--- src/rtl/wb_load_stage_pkg.sv ---
// rtl/wb_load_stage_pkg.sv - shared constants and types for the writeback/load stage
package wb_load_stage_pkg;

  localparam int REG_ADDR_W = 5;

  localparam logic [2:0] F3_LB  = 3'b000;
  localparam logic [2:0] F3_LH  = 3'b001;
  localparam logic [2:0] F3_LW  = 3'b010;
  localparam logic [2:0] F3_LBU = 3'b100;
  localparam logic [2:0] F3_LHU = 3'b101;

  typedef enum logic {
    IDLE = 1'b0,
    WAIT = 1'b1
  } state_e;

endpackage

--- src/rtl/wb_load_stage_load_extract.sv ---
// rtl/wb_load_stage_load_extract.sv - load size decode, byte/half lane select and extension
module wb_load_stage_load_extract
  import wb_load_stage_pkg::*;
#(
  parameter int XLEN = 32
) (
  input  logic [2:0]      funct3,
  input  logic [1:0]      addr_lo,
  input  logic [XLEN-1:0] rdata,
  output logic [XLEN-1:0] data,
  output logic            misaligned,
  output logic            illegal
);

  logic [7:0]  byte_v;
  logic [15:0] half_v;

  always_comb begin
    case (addr_lo)
      2'd0:    byte_v = rdata[7:0];
      2'd1:    byte_v = rdata[15:8];
      2'd2:    byte_v = rdata[23:16];
      default: byte_v = rdata[31:24];
    endcase
    half_v = addr_lo[1] ? rdata[31:16] : rdata[15:0];
  end

  always_comb begin
    data       = rdata;
    misaligned = 1'b0;
    illegal    = 1'b0;
    case (funct3)
      F3_LB:  data = {{(XLEN-8){byte_v[7]}}, byte_v};
      F3_LBU: data = {{(XLEN-8){1'b0}}, byte_v};
      F3_LH: begin
        data       = {{(XLEN-16){half_v[15]}}, half_v};
        misaligned = addr_lo[0];
      end
      F3_LHU: begin
        data       = {{(XLEN-16){1'b0}}, half_v};
        misaligned = addr_lo[0];
      end
      F3_LW:  misaligned = (addr_lo != 2'd0);
      default: illegal = 1'b1;
    endcase
  end

endmodule

--- src/rtl/wb_load_stage.sv ---
// rtl/wb_load_stage.sv - writeback stage: registered RF write, load wait with timeout
module wb_load_stage
  import wb_load_stage_pkg::*;
#(
  parameter int XLEN    = 32,
  parameter int TIMEOUT = 16
) (
  input  logic                  clk,
  input  logic                  rst_n,
  input  logic                  in_valid,
  output logic                  in_ready,
  input  logic [REG_ADDR_W-1:0] in_rd,
  input  logic                  in_rd_we,
  input  logic                  in_is_load,
  input  logic [2:0]            in_funct3,
  input  logic [1:0]            in_addr_lo,
  input  logic [XLEN-1:0]       in_result,
  input  logic                  mem_rvalid,
  input  logic [XLEN-1:0]       mem_rdata,
  output logic                  rf_we,
  output logic [REG_ADDR_W-1:0] rf_waddr,
  output logic [XLEN-1:0]       rf_wdata,
  output logic                  load_err
);

  localparam int CNT_W = $clog2(TIMEOUT + 1);

  state_e                state_q, state_d;
  logic [CNT_W-1:0]      cnt_q, cnt_d;
  logic [REG_ADDR_W-1:0] rd_q, rd_d;
  logic                  rd_we_q, rd_we_d;
  logic [2:0]            f3_q, f3_d;
  logic [1:0]            addr_q, addr_d;
  logic                  rf_we_q, rf_we_d;
  logic [REG_ADDR_W-1:0] rf_waddr_q, rf_waddr_d;
  logic [XLEN-1:0]       rf_wdata_q, rf_wdata_d;
  logic                  load_err_q, load_err_d;

  logic                  accept;
  logic                  wait_timeout;
  logic                  load_bad;
  logic [2:0]            ext_funct3;
  logic [1:0]            ext_addr;
  logic [XLEN-1:0]       ext_data;
  logic                  ext_misaligned;
  logic                  ext_illegal;

  assign in_ready = rst_n && (state_q == IDLE);
  assign accept   = in_valid && in_ready;

  // One decoder serves both phases: incoming fields in IDLE, captured fields in WAIT.
  assign ext_funct3 = (state_q == WAIT) ? f3_q   : in_funct3;
  assign ext_addr   = (state_q == WAIT) ? addr_q : in_addr_lo;
  assign load_bad   = ext_misaligned || ext_illegal;

  wb_load_stage_load_extract #(.XLEN(XLEN)) u_extract (
    .funct3     (ext_funct3),
    .addr_lo    (ext_addr),
    .rdata      (mem_rdata),
    .data       (ext_data),
    .misaligned (ext_misaligned),
    .illegal    (ext_illegal)
  );

  // A response on the timeout edge takes priority, so the timeout is qualified by !mem_rvalid.
  assign wait_timeout = (state_q == WAIT) && !mem_rvalid &&
                        (cnt_q == CNT_W'(TIMEOUT - 1));

  always_ff @(posedge clk) begin
    if (!rst_n) begin
      state_q    <= IDLE;
      cnt_q      <= '0;
      rd_q       <= '0;
      rd_we_q    <= 1'b0;
      f3_q       <= '0;
      addr_q     <= '0;
      rf_we_q    <= 1'b0;
      rf_waddr_q <= '0;
      rf_wdata_q <= '0;
      load_err_q <= 1'b0;
    end else begin
      state_q    <= state_d;
      cnt_q      <= cnt_d;
      rd_q       <= rd_d;
      rd_we_q    <= rd_we_d;
      f3_q       <= f3_d;
      addr_q     <= addr_d;
      rf_we_q    <= rf_we_d;
      rf_waddr_q <= rf_waddr_d;
      rf_wdata_q <= rf_wdata_d;
      load_err_q <= load_err_d;
    end
  end

  always_comb begin
    state_d = state_q;
    cnt_d   = cnt_q;
    case (state_q)
      IDLE: begin
        if (accept && in_is_load && !load_bad) begin
          state_d = WAIT;
          cnt_d   = '0;
        end
      end
      WAIT: begin
        cnt_d = cnt_q + CNT_W'(1);
        if (mem_rvalid || wait_timeout) state_d = IDLE;
      end
      default: state_d = IDLE;
    endcase
  end

  always_comb begin
    rf_we_d    = 1'b0;
    load_err_d = 1'b0;
    rf_waddr_d = rf_waddr_q;
    rf_wdata_d = rf_wdata_q;
    rd_d       = rd_q;
    rd_we_d    = rd_we_q;
    f3_d       = f3_q;
    addr_d     = addr_q;
    if (accept) begin
      if (!in_is_load) begin
        rf_we_d    = in_rd_we && (in_rd != '0);
        rf_waddr_d = in_rd;
        rf_wdata_d = in_result;
      end else if (load_bad) begin
        load_err_d = 1'b1;
      end else begin
        rd_d    = in_rd;
        rd_we_d = in_rd_we;
        f3_d    = in_funct3;
        addr_d  = in_addr_lo;
      end
    end else if (state_q == WAIT) begin
      if (mem_rvalid) begin
        rf_we_d    = rd_we_q && (rd_q != '0);
        rf_waddr_d = rd_q;
        rf_wdata_d = ext_data;
      end else if (wait_timeout) begin
        load_err_d = 1'b1;
      end
    end
  end

  assign rf_we    = rf_we_q;
  assign rf_waddr = rf_waddr_q;
  assign rf_wdata = rf_wdata_q;
  assign load_err = load_err_q;

endmodule

--- config.mk ---
export PLATFORM = asap7
export DESIGN_NAME = wb_load_stage
export DESIGN_NICKNAME = d
export VERILOG_FILES = /design/src/rtl/wb_load_stage_pkg.sv /design/src/rtl/wb_load_stage_load_extract.sv /design/src/rtl/wb_load_stage.sv
export SDC_FILE = /design/constraint.sdc
export NUM_CORES = 1
export LEC_CHECK = 0
export BUFFER_PORTS_ARGS = -buffer_cell BUFx2_ASAP7_75t_R
export CAP_MARGIN = 10
export CORE_MARGIN = 1
export CORE_UTILIZATION = 40
export CORNER = BC
export CTS_CLUSTER_DIAMETER = 5
export DETAILED_ROUTE_END_ITERATION = 8
export GPL_TIMING_DRIVEN = 1
export PLACE_DENSITY = 0.76
export SETUP_SLACK_MARGIN = 2.0
export SYNTH_ARGS = -nofsm -noshare
export SYNTH_HDL_FRONTEND = slang
export SYNTH_SLANG_ARGS = --single-unit
--- constraint.sdc ---
# times in ps, capacitances in fF
create_clock -name clk -period 200 [get_ports clk]
set_input_delay 20 -clock clk [delete_from_list [all_inputs] [get_ports clk]]
set_output_delay 20 -clock clk [all_outputs]
set_load 1 [all_outputs]
--- asap7_excerpts/config.mk ---
# Some lines of asap7/config.mk
# The design's config.mk overrides what is set with ?=.
export DONT_USE_CELLS          = *x1p*_ASAP7* *xp*_ASAP7*
export DONT_USE_CELLS          += SDF* ICG*
export MIN_ROUTING_LAYER       ?= M2
export MIN_CLK_ROUTING_LAYER   ?= M4
export MAX_ROUTING_LAYER       ?= M7
--- asap7_excerpts/tech.lef ---
# Some lines of asap7/lef/asap7_tech_1x_201209.lef
LAYER M1
  TYPE ROUTING ;
  DIRECTION VERTICAL ;
  PITCH 0.036 ;
  WIDTH 0.018 ;
END M1
LAYER M2
  TYPE ROUTING ;
  DIRECTION HORIZONTAL ;
  WIDTH 0.018 ;
  PITCH 0.045 0.036 ;
END M2
LAYER M3
  TYPE ROUTING ;
  DIRECTION VERTICAL ;
  PITCH 0.036 ;
  WIDTH 0.018 ;
END M3
LAYER M4
  TYPE ROUTING ;
  DIRECTION HORIZONTAL ;
  PITCH 0.048 ;
  WIDTH 0.024 ;
END M4
LAYER M5
  TYPE ROUTING ;
  DIRECTION VERTICAL ;
  PITCH 0.048 ;
  WIDTH 0.024 ;
END M5
LAYER M6
  TYPE ROUTING ;
  DIRECTION HORIZONTAL ;
  PITCH 0.064 ;
  WIDTH 0.032 ;
END M6
LAYER M7
  TYPE ROUTING ;
  DIRECTION VERTICAL ;
  PITCH 0.064 ;
  WIDTH 0.032 ;
  TYPE ROUTING ;
  DIRECTION VERTICAL ;
END M7
# Some lines of asap7/lef/asap7sc7p5t_28_R_1x_220121a.lef
SITE asap7sc7p5t
  CLASS CORE ;
  SIZE 0.054 BY 0.270 ;
END asap7sc7p5t
--- asap7_excerpts/setRC.tcl ---
# Some lines of asap7/setRC.tcl
# Resistance in kohm and capacitance in fF, per um of wire. Final timing uses extracted values instead.
set_layer_rc -layer M2 -resistance 4.62311E-02 -capacitance 1.84542E-01
set_layer_rc -layer M3 -resistance 3.63251E-02 -capacitance 1.53955E-01
set_layer_rc -layer M4 -resistance 2.03083E-02 -capacitance 1.89434E-01
set_layer_rc -layer M5 -resistance 1.93005E-02 -capacitance 1.71593E-01
set_layer_rc -layer M6 -resistance 1.18619E-02 -capacitance 1.76146E-01
set_layer_rc -layer M7 -resistance 1.25311E-02 -capacitance 1.47030E-01
set_wire_rc -signal -resistance 3.23151E-02 -capacitance 1.73323E-01
set_wire_rc -clock -resistance 5.13971E-02 -capacitance 1.44549E-01
--- asap7_excerpts/cells.lib ---
/* Parts of the Liberty data used for synthesis and timing (excerpt, values as in the source). It
   holds, for a selection of cell families, the type with the most instances after synthesis of run
   1. It also covers part of the worst setup path after synthesis of run 1. Delay tables are given
   for some arcs of that path. All files have the units and conditions of the first. Everything else
   is left out. */
/* asap7/lib/NLDM/asap7sc7p5t_INVBUF_RVT_FF_nldm_220122.lib.gz */
library (asap7sc7p5t_INVBUF_RVT_FF_nldm_211120) {
  delay_model : table_lookup;
  capacitive_load_unit (1,ff);
  leakage_power_unit : "1pW";
  time_unit : "1ps";
  voltage_unit : "1V";
  nom_temperature : 0;
  nom_voltage : 0.77;
  operating_conditions (PVT_0P77V_0C) {
    process : 1;
    temperature : 0;
    voltage : 0.77;
  }
  lu_table_template (delay_template_7x7_x1) {
    variable_1 : input_net_transition;
    variable_2 : total_output_net_capacitance;
  }
  cell (BUFx12f_ASAP7_75t_R) {
    area : 0.26244;
    pin (Y) {
      direction : output;
      function : "A";
      max_capacitance : 368.64;
      timing () {
        related_pin : "A";
        timing_sense : positive_unate;
        timing_type : combinational;
        cell_rise (delay_template_7x7_x1) {
          index_1 ("5, 10, 20, 40, 80, 160, 320");
          index_2 ("5.76, 11.52, 23.04, 46.08, 92.16, 184.32, 368.64");
          values ( \
            "11.7695, 13.6289, 16.8438, 22.693, 33.9706, 56.3319, 100.961", \
            "13.2901, 15.1454, 18.3575, 24.2125, 35.4957, 57.8589, 102.44", \
            "15.7783, 17.655, 20.8807, 26.7487, 38.0435, 60.4112, 105.031", \
            "19.1883, 21.0962, 24.3763, 30.2871, 41.639, 64.019, 108.627", \
            "23.5832, 25.5927, 28.9187, 34.8112, 46.1412, 68.6625, 113.301", \
            "29.0419, 31.2327, 34.75, 40.7354, 52.1633, 74.497, 118.995", \
            "35.1259, 37.5945, 41.4923, 47.8605, 59.261, 81.5759, 126.105" \
          );
        }
      }
    }
    pin (A) {
      direction : input;
      capacitance : 2.60175;
      rise_capacitance : 2.60175;
      fall_capacitance : 2.59691;
    }
  }
  cell (INVx1_ASAP7_75t_R) {
    area : 0.04374;
    leakage_power () {
      value : 32.6162;
    }
    pin (Y) {
      direction : output;
      function : "!A";
      max_capacitance : 46.08;
    }
    pin (A) {
      direction : input;
      capacitance : 0.683716;
      rise_capacitance : 0.683678;
      fall_capacitance : 0.683716;
    }
  }
}
/* asap7/lib/NLDM/asap7sc7p5t_OA_RVT_FF_nldm_211120.lib.gz */
library (asap7sc7p5t_OA_RVT_FF_nldm_211120) {
  cell (OA21x2_ASAP7_75t_R) {
    area : 0.10206;
    leakage_power () {
      value : 118.393;
    }
    pin (Y) {
      direction : output;
      function : "(A1 * B) + (A2 * B)";
      max_capacitance : 92.16;
    }
    pin (A1) {
      direction : input;
      capacitance : 0.618357;
      rise_capacitance : 0.61012;
      fall_capacitance : 0.618357;
    }
    pin (A2) {
      direction : input;
      capacitance : 0.64849;
      rise_capacitance : 0.64849;
      fall_capacitance : 0.648421;
    }
    pin (B) {
      direction : input;
      capacitance : 0.636321;
      rise_capacitance : 0.636321;
      fall_capacitance : 0.629252;
    }
  }
}
/* asap7/lib/NLDM/asap7sc7p5t_SIMPLE_RVT_FF_nldm_211120.lib.gz */
library (asap7sc7p5t_SIMPLE_RVT_FF_nldm_250407) {
  lu_table_template (delay_template_7x7) {
    variable_1 : input_net_transition;
    variable_2 : total_output_net_capacitance;
  }
  cell (NOR2x2_ASAP7_75t_R) {
    area : 0.1458;
    pin (Y) {
      direction : output;
      function : "(!A * !B)";
      max_capacitance : 92.16;
      timing () {
        related_pin : "A";
        timing_sense : negative_unate;
        timing_type : combinational;
        cell_fall (delay_template_7x7) {
          index_1 ("5, 10, 20, 40, 80, 160, 320");
          index_2 ("1.44, 2.88, 5.76, 11.52, 23.04, 46.08, 92.16");
          values ( \
            "6.93264, 8.73211, 12.1946, 18.9811, 32.4361, 59.2911, 112.931", \
            "8.44666, 10.2645, 13.7471, 20.5541, 34.041, 60.8854, 114.546", \
            "10.7156, 13.02, 16.8879, 23.7455, 37.2477, 64.1424, 117.774", \
            "13.7775, 16.8085, 21.8272, 29.9906, 43.7167, 70.5953, 124.258", \
            "17.9366, 21.8517, 28.4557, 39.1611, 55.9979, 83.5882, 137.283", \
            "23.6692, 28.6913, 37.2894, 51.4539, 73.5418, 107.884, 163.325", \
            "31.7071, 38.2692, 49.5177, 67.7089, 96.9505, 142.348, 211.687" \
          );
        }
      }
    }
    pin (A) {
      direction : input;
      capacitance : 2.10831;
      rise_capacitance : 2.03878;
      fall_capacitance : 2.10831;
    }
    pin (B) {
      direction : input;
      capacitance : 2.22658;
      rise_capacitance : 2.22658;
      fall_capacitance : 2.22236;
    }
  }
}
/* asap7/lib/NLDM/asap7sc7p5t_SEQ_RVT_FF_nldm_220123.lib */
library (asap7sc7p5t_SEQ_RVT_FF_nldm_220123) {
  lu_table_template (delay_template_7x7) {
    variable_1 : input_net_transition;
    variable_2 : total_output_net_capacitance;
  }
  cell (DFFHQNx1_ASAP7_75t_R) {
    area : 0.2916;
    leakage_power () {
      value : 150.698;
    }
    pin (QN) {
      direction : output;
      function : "IQN";
      max_capacitance : 46.08;
      timing () {
        related_pin : "CLK";
        timing_sense : non_unate;
        timing_type : rising_edge;
        cell_fall (delay_template_7x7) {
          index_1 ("5, 10, 20, 40, 80, 160, 320");
          index_2 ("0.72, 1.44, 2.88, 5.76, 11.52, 23.04, 46.08");
          values ( \
            "32.221, 35.789, 41.5655, 50.4255, 65.2031, 92.4605, 145.878", \
            "33.746, 37.3171, 43.095, 51.954, 66.7169, 93.9906, 147.409", \
            "36.461, 40.0331, 45.8049, 54.6668, 69.46, 96.7046, 150.123", \
            "40.3932, 43.9543, 49.7248, 58.5865, 73.3693, 100.627, 154.045", \
            "45.564, 49.1282, 54.8955, 63.7651, 78.5317, 105.809, 159.231", \
            "52.3004, 55.8437, 61.6145, 70.4879, 85.2735, 112.537, 165.966", \
            "60.604, 64.1543, 69.9242, 78.7897, 93.5819, 120.861, 174.31" \
          );
        }
      }
    }
    pin (CLK) {
      direction : input;
      capacitance : 0.52201;
      rise_capacitance : 0.517449;
      fall_capacitance : 0.52201;
    }
    pin (D) {
      direction : input;
      capacitance : 0.62135;
      rise_capacitance : 0.62135;
      fall_capacitance : 0.619256;
    }
    ff (IQN,IQNN) {
      clocked_on : "CLK";
      next_state : "!D";
    }
  }
}
== Cells and area after synthesis of run 1, for the excerpt's cell types ==
{| class="wikitable"
|+ Instances and area
! cell !! number !! area (um^2)
|-
| OA21x2 || 78 || 7.961
|-
| INVx1 || 60 || 2.624
|-
| DFFHQNx1 || 56 || 16.330
|-
| NOR2x2 || 2 || 0.292
|-
| BUFx12f || 1 || 0.262
|-
| other types (31) || 216 || 22.293
|-
| total || 413 || 49.762
|}

== Cell delays on the worst setup path before layout of run 1 ==
OpenSTA, ideal clock, no wires.

* Path type: register to register
* Clock arrival at the launching flip-flop: 0.0 ps

{| class="wikitable"
|+ Arc by arc
! cell !! pins !! edges !! slew at the input (ps) !! output load (fF) !! cell delay (ps)
|-
| DFFHQNx1 || CLK to QN || rise to fall || 0.0 || 1.33 || 33.7
|-
| BUFx6f || A to Y || fall to fall || 16.7 || 10.46 || 19.3
|-
| INVx5 || A to Y || fall to rise || 12.5 || 3.68 || 7.0
|-
| BUFx12f || A to Y || rise to rise || 8.1 || 9.98 || 14.1
|-
| NOR2x2 || A to Y || rise to fall || 9.5 || 1.87 || 8.8
|-
| AOI21x1 || B to Y || fall to rise || 9.7 || 6.39 || 23.6
|-
| OAI22x1 || B1 to Y || rise to fall || 43.6 || 7.04 || 27.5
|-
| BUFx6f || A to Y || fall to fall || 40.8 || 7.27 || 23.5
|-
| OA33x2 || A2 to Y || fall to fall || 10.8 || 2.22 || 32.0
|-
| NOR2x2 || B to Y || fall to rise || 14.2 || 0.62 || 6.9
|}

* Arrival time: 196.3 ps
* Required time: 184.7 ps
* Setup slack: -11.6 ps

==> results of run 1 <==
[final cells by class]
class	instances	share of cell area
multi-input combinational	273	0.449
tap	82	0.0369
inverter	61	0.0421
clock buffer	8	0.0176
timing repair buffer	167	0.202
sequential	56	0.252
[tightest hold or removal path, cell delays in order]
cell    delay (ps)
BUFx2           11
AO21x1          14
OA21x2          16
[per-stage QoR]
step                      hold slack [ps]  worst slack [ps]  area [um^2]
after floorplan                      27.4             -10.1         49.9
after global placement               43.8             -7.51         61.5
after detailed placement             44.2             -8.80         61.5
after CTS                            1.55            -0.976         64.4
after global routing               0.0754             -7.23         64.8
final                                1.59             -2.53         64.8
[report_power, final]
part | leakage (nW) | switching (W) | total (W) | internal (W)
clock network | 0.968 | 0.000139 | 0.000285 | 0.000145
registers | 9.18 | 0.00000756 | 0.000453 | 0.000445
logic | 33.9 | 0.000121 | 0.000276 | 0.000156
[layer usage]
metal  global-route usage  vias up  part of all wire
M1                      -     1759                 -
M7                      0        -                 0
M5                 0.0417        0             0.066
M6                      0        0                 0
M4                 0.0177       75             0.088
M3                  0.169      336              0.46
M2                  0.202     2286              0.38
[cells in the mapped netlist]
| cell | number | area share |
|---|---|---|
| OA21x2 | 78 | 0.16 |
| INVx1 | 60 | 0.053 |
| DFFHQNx1 | 56 | 0.33 |
| AO21x1 | 39 | 0.069 |
| AND2x2 | 30 | 0.053 |
| AND3x1 | 26 | 0.046 |
| BUFx2 | 19 | 0.028 |
| OA211x2 | 18 | 0.042 |
| AO22x1 | 11 | 0.029 |
| NAND2x1 | 11 | 0.019 |
| AO221x1 | 9 | 0.026 |
| OR3x1 | 7 | 0.012 |
| AO222x2 | 6 | 0.021 |
| OR2x2 | 5 | 0.0088 |
| AOI211x1 | 4 | 0.014 |
| AND4x1 | 3 | 0.0062 |
| AOI21x1 | 3 | 0.0070 |
| NAND2x2 | 3 | 0.0088 |
| NOR2x1 | 3 | 0.0053 |
| BUFx4f | 2 | 0.0047 |
| BUFx6f | 2 | 0.0059 |
| NOR2x2 | 2 | 0.0059 |
| OA33x2 | 2 | 0.0059 |
| XOR2x2 | 2 | 0.0064 |
| AND3x2 | 1 | 0.0021 |
| AND5x1 | 1 | 0.0023 |
| AO221x2 | 1 | 0.0032 |
| BUFx12f | 1 | 0.0053 |
| BUFx3 | 1 | 0.0018 |
| INVx5 | 1 | 0.0021 |
| NAND3x1 | 1 | 0.0032 |
| OA31x2 | 1 | 0.0044 |
| OAI21x1 | 1 | 0.0023 |
| OAI22x1 | 1 | 0.0029 |
| OR5x1 | 1 | 0.0023 |
| XNOR2x2 | 1 | 0.0032 |
[registers in the layout (all words and copies together) (netlist names)]
register / flops
rd_q: 5
rd_we_q: 1
rf_wdata: 32
cnt_q: 5
state_q: 1
load_err: 1
rf_we: 1
f3_q: 3
rf_waddr: 5
addr_q: 2
[worst max path at each step]
stage	to	slack (ps)
after floorplan	load_err$_SDFF_PN0_	-10
final	rf_wdata[23]$_SDFFE_PN0P_	-3
after CTS	rf_wdata[14]$_SDFFE_PN0P_	-1
after global routing	rf_wdata[14]$_SDFFE_PN0P_	-7
after global placement	rf_wdata[14]$_SDFFE_PN0P_	-8
after detailed placement	rf_wdata[26]$_SDFFE_PN0P_	-9
[cells by family after synthesis]
family / count (synthesis)
AO/OA/AOI/OAI: 174
XOR/XNOR: 3
buffers and inverters: 86
flip-flops: 56
AND/OR/NAND/NOR: 94
[timing repair]
action	CTS	global route
gates resized for setup	8	2
endpoints found under the setup margin	43	52
hold endpoints to repair	14	0
setup buffers	4	2
cloned	2	1
hold buffers	12	0
pin swaps	4	3
==> metrics.txt, run 1 <==
outcome=finished with violations; failing checks=negative setup slack; most frequent cells in the layout=133 x BUFx2, 78 x OA21x2, 60 x INVx1, 56 x DFFHQNx1, 38 x AO21x1; post-synthesis xor/xnor area fraction=0.00967; first-pass GRT wire length=2000 um; Synth Instances=413; M3 WL=580 um; most common cell after layout, fill and taps aside=BUFx2; final setup TNS=-22.9 ps; CTS buffer count=5; WHS Endpoint=rf_wdata[0]$_SDFFE_PN0P_; Detailed Route Iter0 Violations=133; gp weighted congestion=0.553; H-tree levels=2; Fin. Hold Viols=0; CP Class=reg2reg; fin. max-slew vios=0; Period minus WS final=203 ps; Max Fclk=4940 MHz; Initial Utilization=0.404; DRT M2 WL=484 um; Final Skew=3.66 ps; DIE AREA=173 um^2; Setup WS post-layout=-2.53 ps; synthesized cell area=49.8 um^2; drt via density=6.89; wire per inst=1.95 um; num rows=41; synthesized flop and latch total=56; final net count=644; DP Wirelength=967 um; Worst Path Buf+Inv=2; Worst R2R Setup Slack=-3 ps; Worst setup EP type=flip-flop; largest net degree at the start of global routing=56; Worst Path Required=238 ps; RSZ-0062 raised after global routing=yes; max_cap viols=0; routed wire length=1260 um; placed cell count=618; Slowest-stage cell, CP=DFFHQNx1; crit-path most repeated cell=OA21x2; CP arrival=241 ps; Reg area=16.3 um^2; Ant. Diodes=0; total power=0.00101 W; M4 routed WL=111 um; slew margin rel.=0.610; Final Cycle Share=1.01; reg-to-reg startpoint=state_q$_SDFF_PN0_; Synth Area per Inst=0.120 um^2; Pwr Density=15,700 nW/um^2; Filler cells=635; # setup viols final=19; root buf cell=BUFx4; first drt pass iteration count=4; largest family of logic cells by synthesized area=compound AO/OA/AOI/OAI gates; R2R depth=7; post-synthesis simple-gate area fraction=0.175; Levels on crit path=7; Clk Latency, worst-skew pair=46 ps; top cell family by delay on the critical path=compound AO/OA/AOI/OAI gates; DRC Markers=0; share of cells above drive strength 1=0.595; All-Layer GR Usage=0.0878; Worst Tran Pin Value=125 ps; total leakage power=44.0 nW; Yosys warning count=1; Port Buf Inserts=119; number of global-route vias before repair=4,244; CP startpoint=state_q$_SDFF_PN0_; via count=4,456; multi-input logic area=29.1 um^2; adder-cell share of the synthesized area=0; # IOs=120; syn nets=493; Hold WC Path Type=in2reg; crit-path max cell delay=43 ps; HP Start=mem_rdata[0]; clk buf depth=2; post-synthesis compound-gate area fraction=0.387; remaining antenna violation count=0; CP Max Fanout=23; maximum vdd drop=0.00729 V; Hold Crit Depth=3; Die Ht=13.2 um; area grow syn2layout=30.1%; Final Util=0.526; crit-path cells=BUFx2, AND3x2, NAND2x2, BUFx3, OA21x2, OA21x2, OA21x2; clock transition at the registers of the reported paths=25 ps; nature of the critical path startpoint=flip-flop; R2R Path End=rf_wdata[23]$_SDFFE_PN0P_; core footprint=123 um^2; final std cells w/o fill=647; CTS tree=done; clock sinks=56; total congestion overflow=0; post-synthesis sequential area ratio=0.328; Netlist cell types=36; DIE WIDTH=13.2 um
(Power assumes the default switching activity.)
==> inputs of run 2 (changes only) <==
--- a/config.mk
+++ b/config.mk
@@ -13,7 +13,7 @@
 export CTS_CLUSTER_DIAMETER = 5
 export DETAILED_ROUTE_END_ITERATION = 8
 export GPL_TIMING_DRIVEN = 1
-export PLACE_DENSITY = 0.76
+export PLACE_DENSITY = 0.74
 export SETUP_SLACK_MARGIN = 2.0
 export SYNTH_ARGS = -nofsm -noshare
 export SYNTH_HDL_FRONTEND = slang
==> constraint.sdc (replaced) <==
# times in ps, capacitances in fF
create_clock -name clk -period 250 [get_ports clk]
set_input_delay 25 -clock clk [delete_from_list [all_inputs] [get_ports clk]]
set_output_delay 25 -clock clk [all_outputs]
set_load 1 [all_outputs]
==> metrics.txt, run 2 (synthesized netlist as in run 1, its figures left out) <==
number of gates resized after cts=0 (was 8); clk buf depth=2 (unchanged); Fin. Hold Viols=0 (unchanged); Reg area=16.3 um^2 (unchanged); Worst Path Required=287 ps (was 238 ps); # setup viols final=0 (was 19); HP Start=in_rd[3] (was mem_rdata[0]); final setup TNS=0 ps (was -22.9 ps); first-pass GRT wire length=1890 um (was 2000 um); Worst R2R Setup Slack=26 ps (was -3 ps); most frequent cells in the layout=127 x BUFx2, 78 x OA21x2, 60 x INVx1, 56 x DFFHQNx1, 39 x AO21x1 (was 133 x BUFx2, 78 x OA21x2, 60 x INVx1, 56 x DFFHQNx1, 38 x AO21x1); Worst Tran Pin Value=131 ps (was 125 ps); Final Util=0.498 (was 0.526); DRT M2 WL=460 um (was 484 um); DIE AREA=173 um^2 (unchanged); gp weighted congestion=0.539 (was 0.553); CP arrival=261 ps (was 241 ps); most common cell after layout, fill and taps aside=BUFx2 (unchanged); setup bufs post-CTS=0 (was 4); CTS tree=done (unchanged); CTS buffer count=5 (unchanged); nature of the critical path startpoint=flip-flop (unchanged); final std cells w/o fill=616 (was 647); # IOs=120 (unchanged); max FFs per register=32 (unchanged); M4 routed WL=116 um (was 111 um); Period minus WS final=224 ps (was 203 ps); placed cell count=601 (was 618); Hold WC Path Type=in2reg (unchanged); Setup WS post-layout=26.0 ps (was -2.53 ps); RSZ-0062 raised after global routing=no (was yes); H-tree levels=2 (unchanged); Detailed Route Iter0 Violations=109 (was 133); All-Layer GR Usage=0.0837 (was 0.0878); DRC Markers=0 (unchanged); Initial Utilization=0.404 (unchanged); multi-input logic area=28.4 um^2 (was 29.1 um^2); final net count=613 (was 644); DIE WIDTH=13.2 um (unchanged); clock sinks=56 (unchanged); area grow syn2layout=23.2% (was 30.1%); Ant. Diodes=0 (unchanged); slew margin rel.=0.591 (was 0.610); fin. max-slew vios=0 (unchanged); num rows=41 (unchanged); Worst setup EP type=flip-flop (unchanged); clock transition at the registers of the reported paths=23 ps (was 25 ps); drt via density=6.94 (was 6.89); Clk Latency, worst-skew pair=45 ps (was 46 ps); outcome=complete, no violations (was finished with violations); total leakage power=40.2 nW (was 44.0 nW); core footprint=123 um^2 (unchanged); pre-CTS WS=24.4 ps (was -8.80 ps); total power=0.000787 W (was 0.00101 W); Max Fclk=4470 MHz (was 4940 MHz); routed wire length=1220 um (was 1260 um); first drt pass iteration count=4 (unchanged); reg-to-reg startpoint=state_q$_SDFF_PN0_ (unchanged); Port Buf Inserts=119 (unchanged); M3 WL=567 um (was 580 um); via count=4,278 (was 4,456); Final Cycle Share=0.896 (was 1.01); largest net degree at the start of global routing=56 (unchanged); Filler cells=658 (was 635); maximum vdd drop=0.00793 V (was 0.00729 V); Final Skew=3.00 ps (was 3.66 ps); total congestion overflow=0 (unchanged); number of global-route vias before repair=4,050 (was 4,244); CP Max Fanout=16 (was 23); DP Wirelength=970 um (was 967 um); remaining antenna violation count=0 (unchanged); share of cells above drive strength 1=0.556 (was 0.595); Die Ht=13.2 um (unchanged); wire per inst=1.98 um (was 1.95 um); root buf cell=BUFx4 (unchanged); CP Class=reg2reg (unchanged); Pwr Density=12,800 nW/um^2 (was 15,700 nW/um^2); max_cap viols=0 (unchanged); CP startpoint=state_q$_SDFF_PN0_ (unchanged)
[run 2: cell count changes in the layout (fill, tap and decap cells not counted), sizes merged]
cell / change
BUF: -30
AO221: -1
INV: +1
NAND2: -1
[run 2: path summary, 6_finish.rpt]
check | cells past startpoint | endpoint
hold / removal | 2 | rd_q[3]$_SDFFE_PN0P_
hold reg to reg | 2 | rf_we$_SDFF_PN0_
setup / recovery | 6 | rf_wdata[29]$_SDFFE_PN0P_
setup reg to reg | 6 | rf_wdata[29]$_SDFFE_PN0P_
[run 2: stage by stage]
| step | area [um^2] | hold WS [ps] |
|---|---|---|
| floorplan | 49.8 | 32.4 |
| global placement | 59.7 | 46.8 |
| detailed placement | 59.7 | 47.8 |
| CTS | 61.1 | 0.265 |
| global route | 61.3 | 0.445 |
| finish | 61.3 | 1.48 |
[run 2: layout make-up]
type	count	area share
Multi-Input combinational cell	271	0.464
Sequential cell	56	0.266
Timing Repair Buffer	138	0.168
Inverter	61	0.0445
Tap cell	82	0.0390
Clock buffer	7	0.0166
Clock inverter	1	0.00166
[run 2: metal layers]
layer  GRT usage  part of all wire  vias to the layer above
M1             -                 -                     1692
M2         0.190              0.38                     2235
M3         0.164              0.46                      280
M4        0.0184             0.095                       71
M5        0.0377             0.061                        0
M6             0                 0                        0
M7             0                 0                        -
[run 2: repair_timing]
item / 4_1_cts / 5_1_grt
hold buffers: 4 / 3
hold endpoints to repair: 4 / 3
endpoints found under the setup margin: 0 / 0
[run 2: worst max-delay path, stage by stage, from the launching register on]
cell      delay (ps)
DFFHQNx1          53
BUFx3             28
NAND2x1           16
NAND2x1           32
AO21x1            20
AO221x2           38
OA21x2            24
[run 2: where the power goes]
part	total, W	switching (W)	internal, W
logic	0.000201	0.0000896	0.000111
registers	0.000362	0.00000616	0.000356
clock network	0.000224	0.000114	0.000110
==> inputs of run 3 (changes only) <==
--- a/config.mk
+++ b/config.mk
@@ -13,8 +13,10 @@
 export CTS_CLUSTER_DIAMETER = 5
 export DETAILED_ROUTE_END_ITERATION = 8
 export GPL_TIMING_DRIVEN = 1
+export HOLD_SLACK_MARGIN = 12.0
 export PLACE_DENSITY = 0.74
 export SETUP_SLACK_MARGIN = 2.0
+export SLEW_MARGIN = 30
 export SYNTH_ARGS = -nofsm -noshare
 export SYNTH_HDL_FRONTEND = slang
 export SYNTH_SLANG_ARGS = --single-unit
==> metrics.txt, run 3 (synthesized netlist as in run 1, its figures left out) <==
first drt pass iteration count=4 (unchanged); root buf cell=BUFx4 (unchanged); fin. max-slew vios=0 (unchanged); via count=4,460 (was 4,278); DIE WIDTH=13.2 um (unchanged); Worst Path Required=296 ps (was 287 ps); Max Fclk=4250 MHz (was 4470 MHz); Die Ht=13.2 um (unchanged); CP arrival=281 ps (was 261 ps); Worst setup EP type=flip-flop (unchanged); CP Class=reg2reg (unchanged); Pwr Density=12,400 nW/um^2 (was 12,800 nW/um^2); M3 WL=610 um (was 567 um); Clk Latency, worst-skew pair=46 ps (was 45 ps); routed wire length=1260 um (was 1220 um); number of gates resized after cts=0 (unchanged); All-Layer GR Usage=0.0869 (was 0.0837); outcome=complete, no violations (unchanged); final net count=659 (was 613); max_cap viols=0 (unchanged); DP Wirelength=970 um (unchanged); wire per inst=1.90 um (was 1.98 um); most frequent cells in the layout=173 x BUFx2, 78 x OA21x2, 60 x INVx1, 56 x DFFHQNx1, 39 x AO21x1 (was 127 x BUFx2, 78 x OA21x2, 60 x INVx1, 56 x DFFHQNx1, 39 x AO21x1); maximum vdd drop=0.00794 V (was 0.00793 V); M4 routed WL=115 um (was 116 um); number of global-route vias before repair=4,270 (was 4,050); DRT M2 WL=471 um (was 460 um); largest net degree at the start of global routing=56 (unchanged); Ant. Diodes=0 (unchanged); Fin. Hold Viols=0 (unchanged); Initial Utilization=0.404 (unchanged); clock transition at the registers of the reported paths=25 ps (was 23 ps); core footprint=123 um^2 (unchanged); # IOs=120 (unchanged); CTS tree=done (unchanged); Port Buf Inserts=119 (unchanged); cell area after layout=64.7 um^2 (was 61.3 um^2); DIE AREA=173 um^2 (unchanged); remaining antenna violation count=0 (unchanged); total power=0.000804 W (was 0.000787 W); final setup TNS=0 ps (unchanged); most common cell after layout, fill and taps aside=BUFx2 (unchanged); Worst Tran Pin Value=134 ps (was 131 ps); total leakage power=42.2 nW (was 40.2 nW); max layer used=M5 (unchanged); gp weighted congestion=0.539 (unchanged); slew margin rel.=0.582 (was 0.591); Period minus WS final=236 ps (was 224 ps); max FFs per register=32 (unchanged); num rows=41 (unchanged); Final Cycle Share=0.942 (was 0.896); drt via density=6.74 (was 6.94); DRC Markers=0 (unchanged); Final Skew=4.04 ps (was 3.00 ps); clock sinks=56 (unchanged); RSZ-0062 raised after global routing=no (unchanged); CP Max Fanout=12 (was 16); area grow syn2layout=29.9% (was 23.2%); dpl cell area=59.7 um^2 (unchanged); first-pass GRT wire length=1980 um (was 1890 um); clk buf depth=2 (unchanged); total congestion overflow=0 (unchanged); CTS buffer count=5 (unchanged); Hold WC Path Type=in2reg (unchanged); Detailed Route Iter0 Violations=121 (was 109); nature of the critical path startpoint=flip-flop (unchanged); share of cells above drive strength 1=0.591 (was 0.556); # setup viols final=0 (unchanged); H-tree levels=2 (unchanged)
==> run 3: cell type report <==
| class | count | area (um^2) |
|---|---|---|
| clock inverters | 1 | 0.102 |
| flip-flops and latches | 56 | 16.3 |
| repair buffers | 184 | 13.6 |
| clock buffers | 7 | 1.02 |
| inverters | 61 | 2.73 |
| well taps | 82 | 2.39 |
| multi-input cells | 271 | 28.4 |
| fillers | 643 | 58.5 |
==> run 3: critical path: stages, from the launching register on <==
cell	delay, ps
DFFHQNx1	53
BUFx3	29
OR3x1	23
AO21x1	17
OA211x2	28
OA31x2	27
AO221x1	24
BUFx2	13
AO22x1	17
==> run 3: what timing repair did <==
action,in CTS,in global routing
endpoints found under the hold margin,45,4
setup buffers,0,0
hold buffers,49,4
==> run 3: final timing paths <==
kind / from / endpoint / slack (ps) / cells after the start
max: state_q$_SDFF_PN0_ / rf_wdata[9]$_SDFFE_PN0P_ / 14 / 8
min reg2reg: rd_we_q$_SDFFE_PN0P_ / rf_we$_SDFF_PN0_ / 45 / 2
min: in_rd[3] / rd_q[3]$_SDFFE_PN0P_ / 12 / 3
max reg2reg: state_q$_SDFF_PN0_ / rf_wdata[9]$_SDFFE_PN0P_ / 14 / 8
==> run 3: metal layers <==
layer	GRT usage	up-vias
M5	0.0334	0
M1	-	1784
M6	0	0
M3	0.179	293
M7	0	-
M4	0.0184	64
M2	0.192	2319
==> run 3: power by group <==
part | switching (W) | total (W) | internal (W)
combinational | 0.0000945 | 0.000219 | 0.000124
clock | 0.000113 | 0.000223 | 0.000110
sequential | 0.00000618 | 0.000363 | 0.000356
==> run 3: through the flow <==
step	hold WS, ps	setup slack [ps]	util	instances
after CTS	12.1	17.7	0.523	658
final	11.8	14.4	0.525	662
after global placement	46.8	26.6	0.485	601
after global routing	12.0	10.3	0.525	662
after detailed placement	47.8	24.4	0.485	601
after floorplan	32.4	38.4	-	413
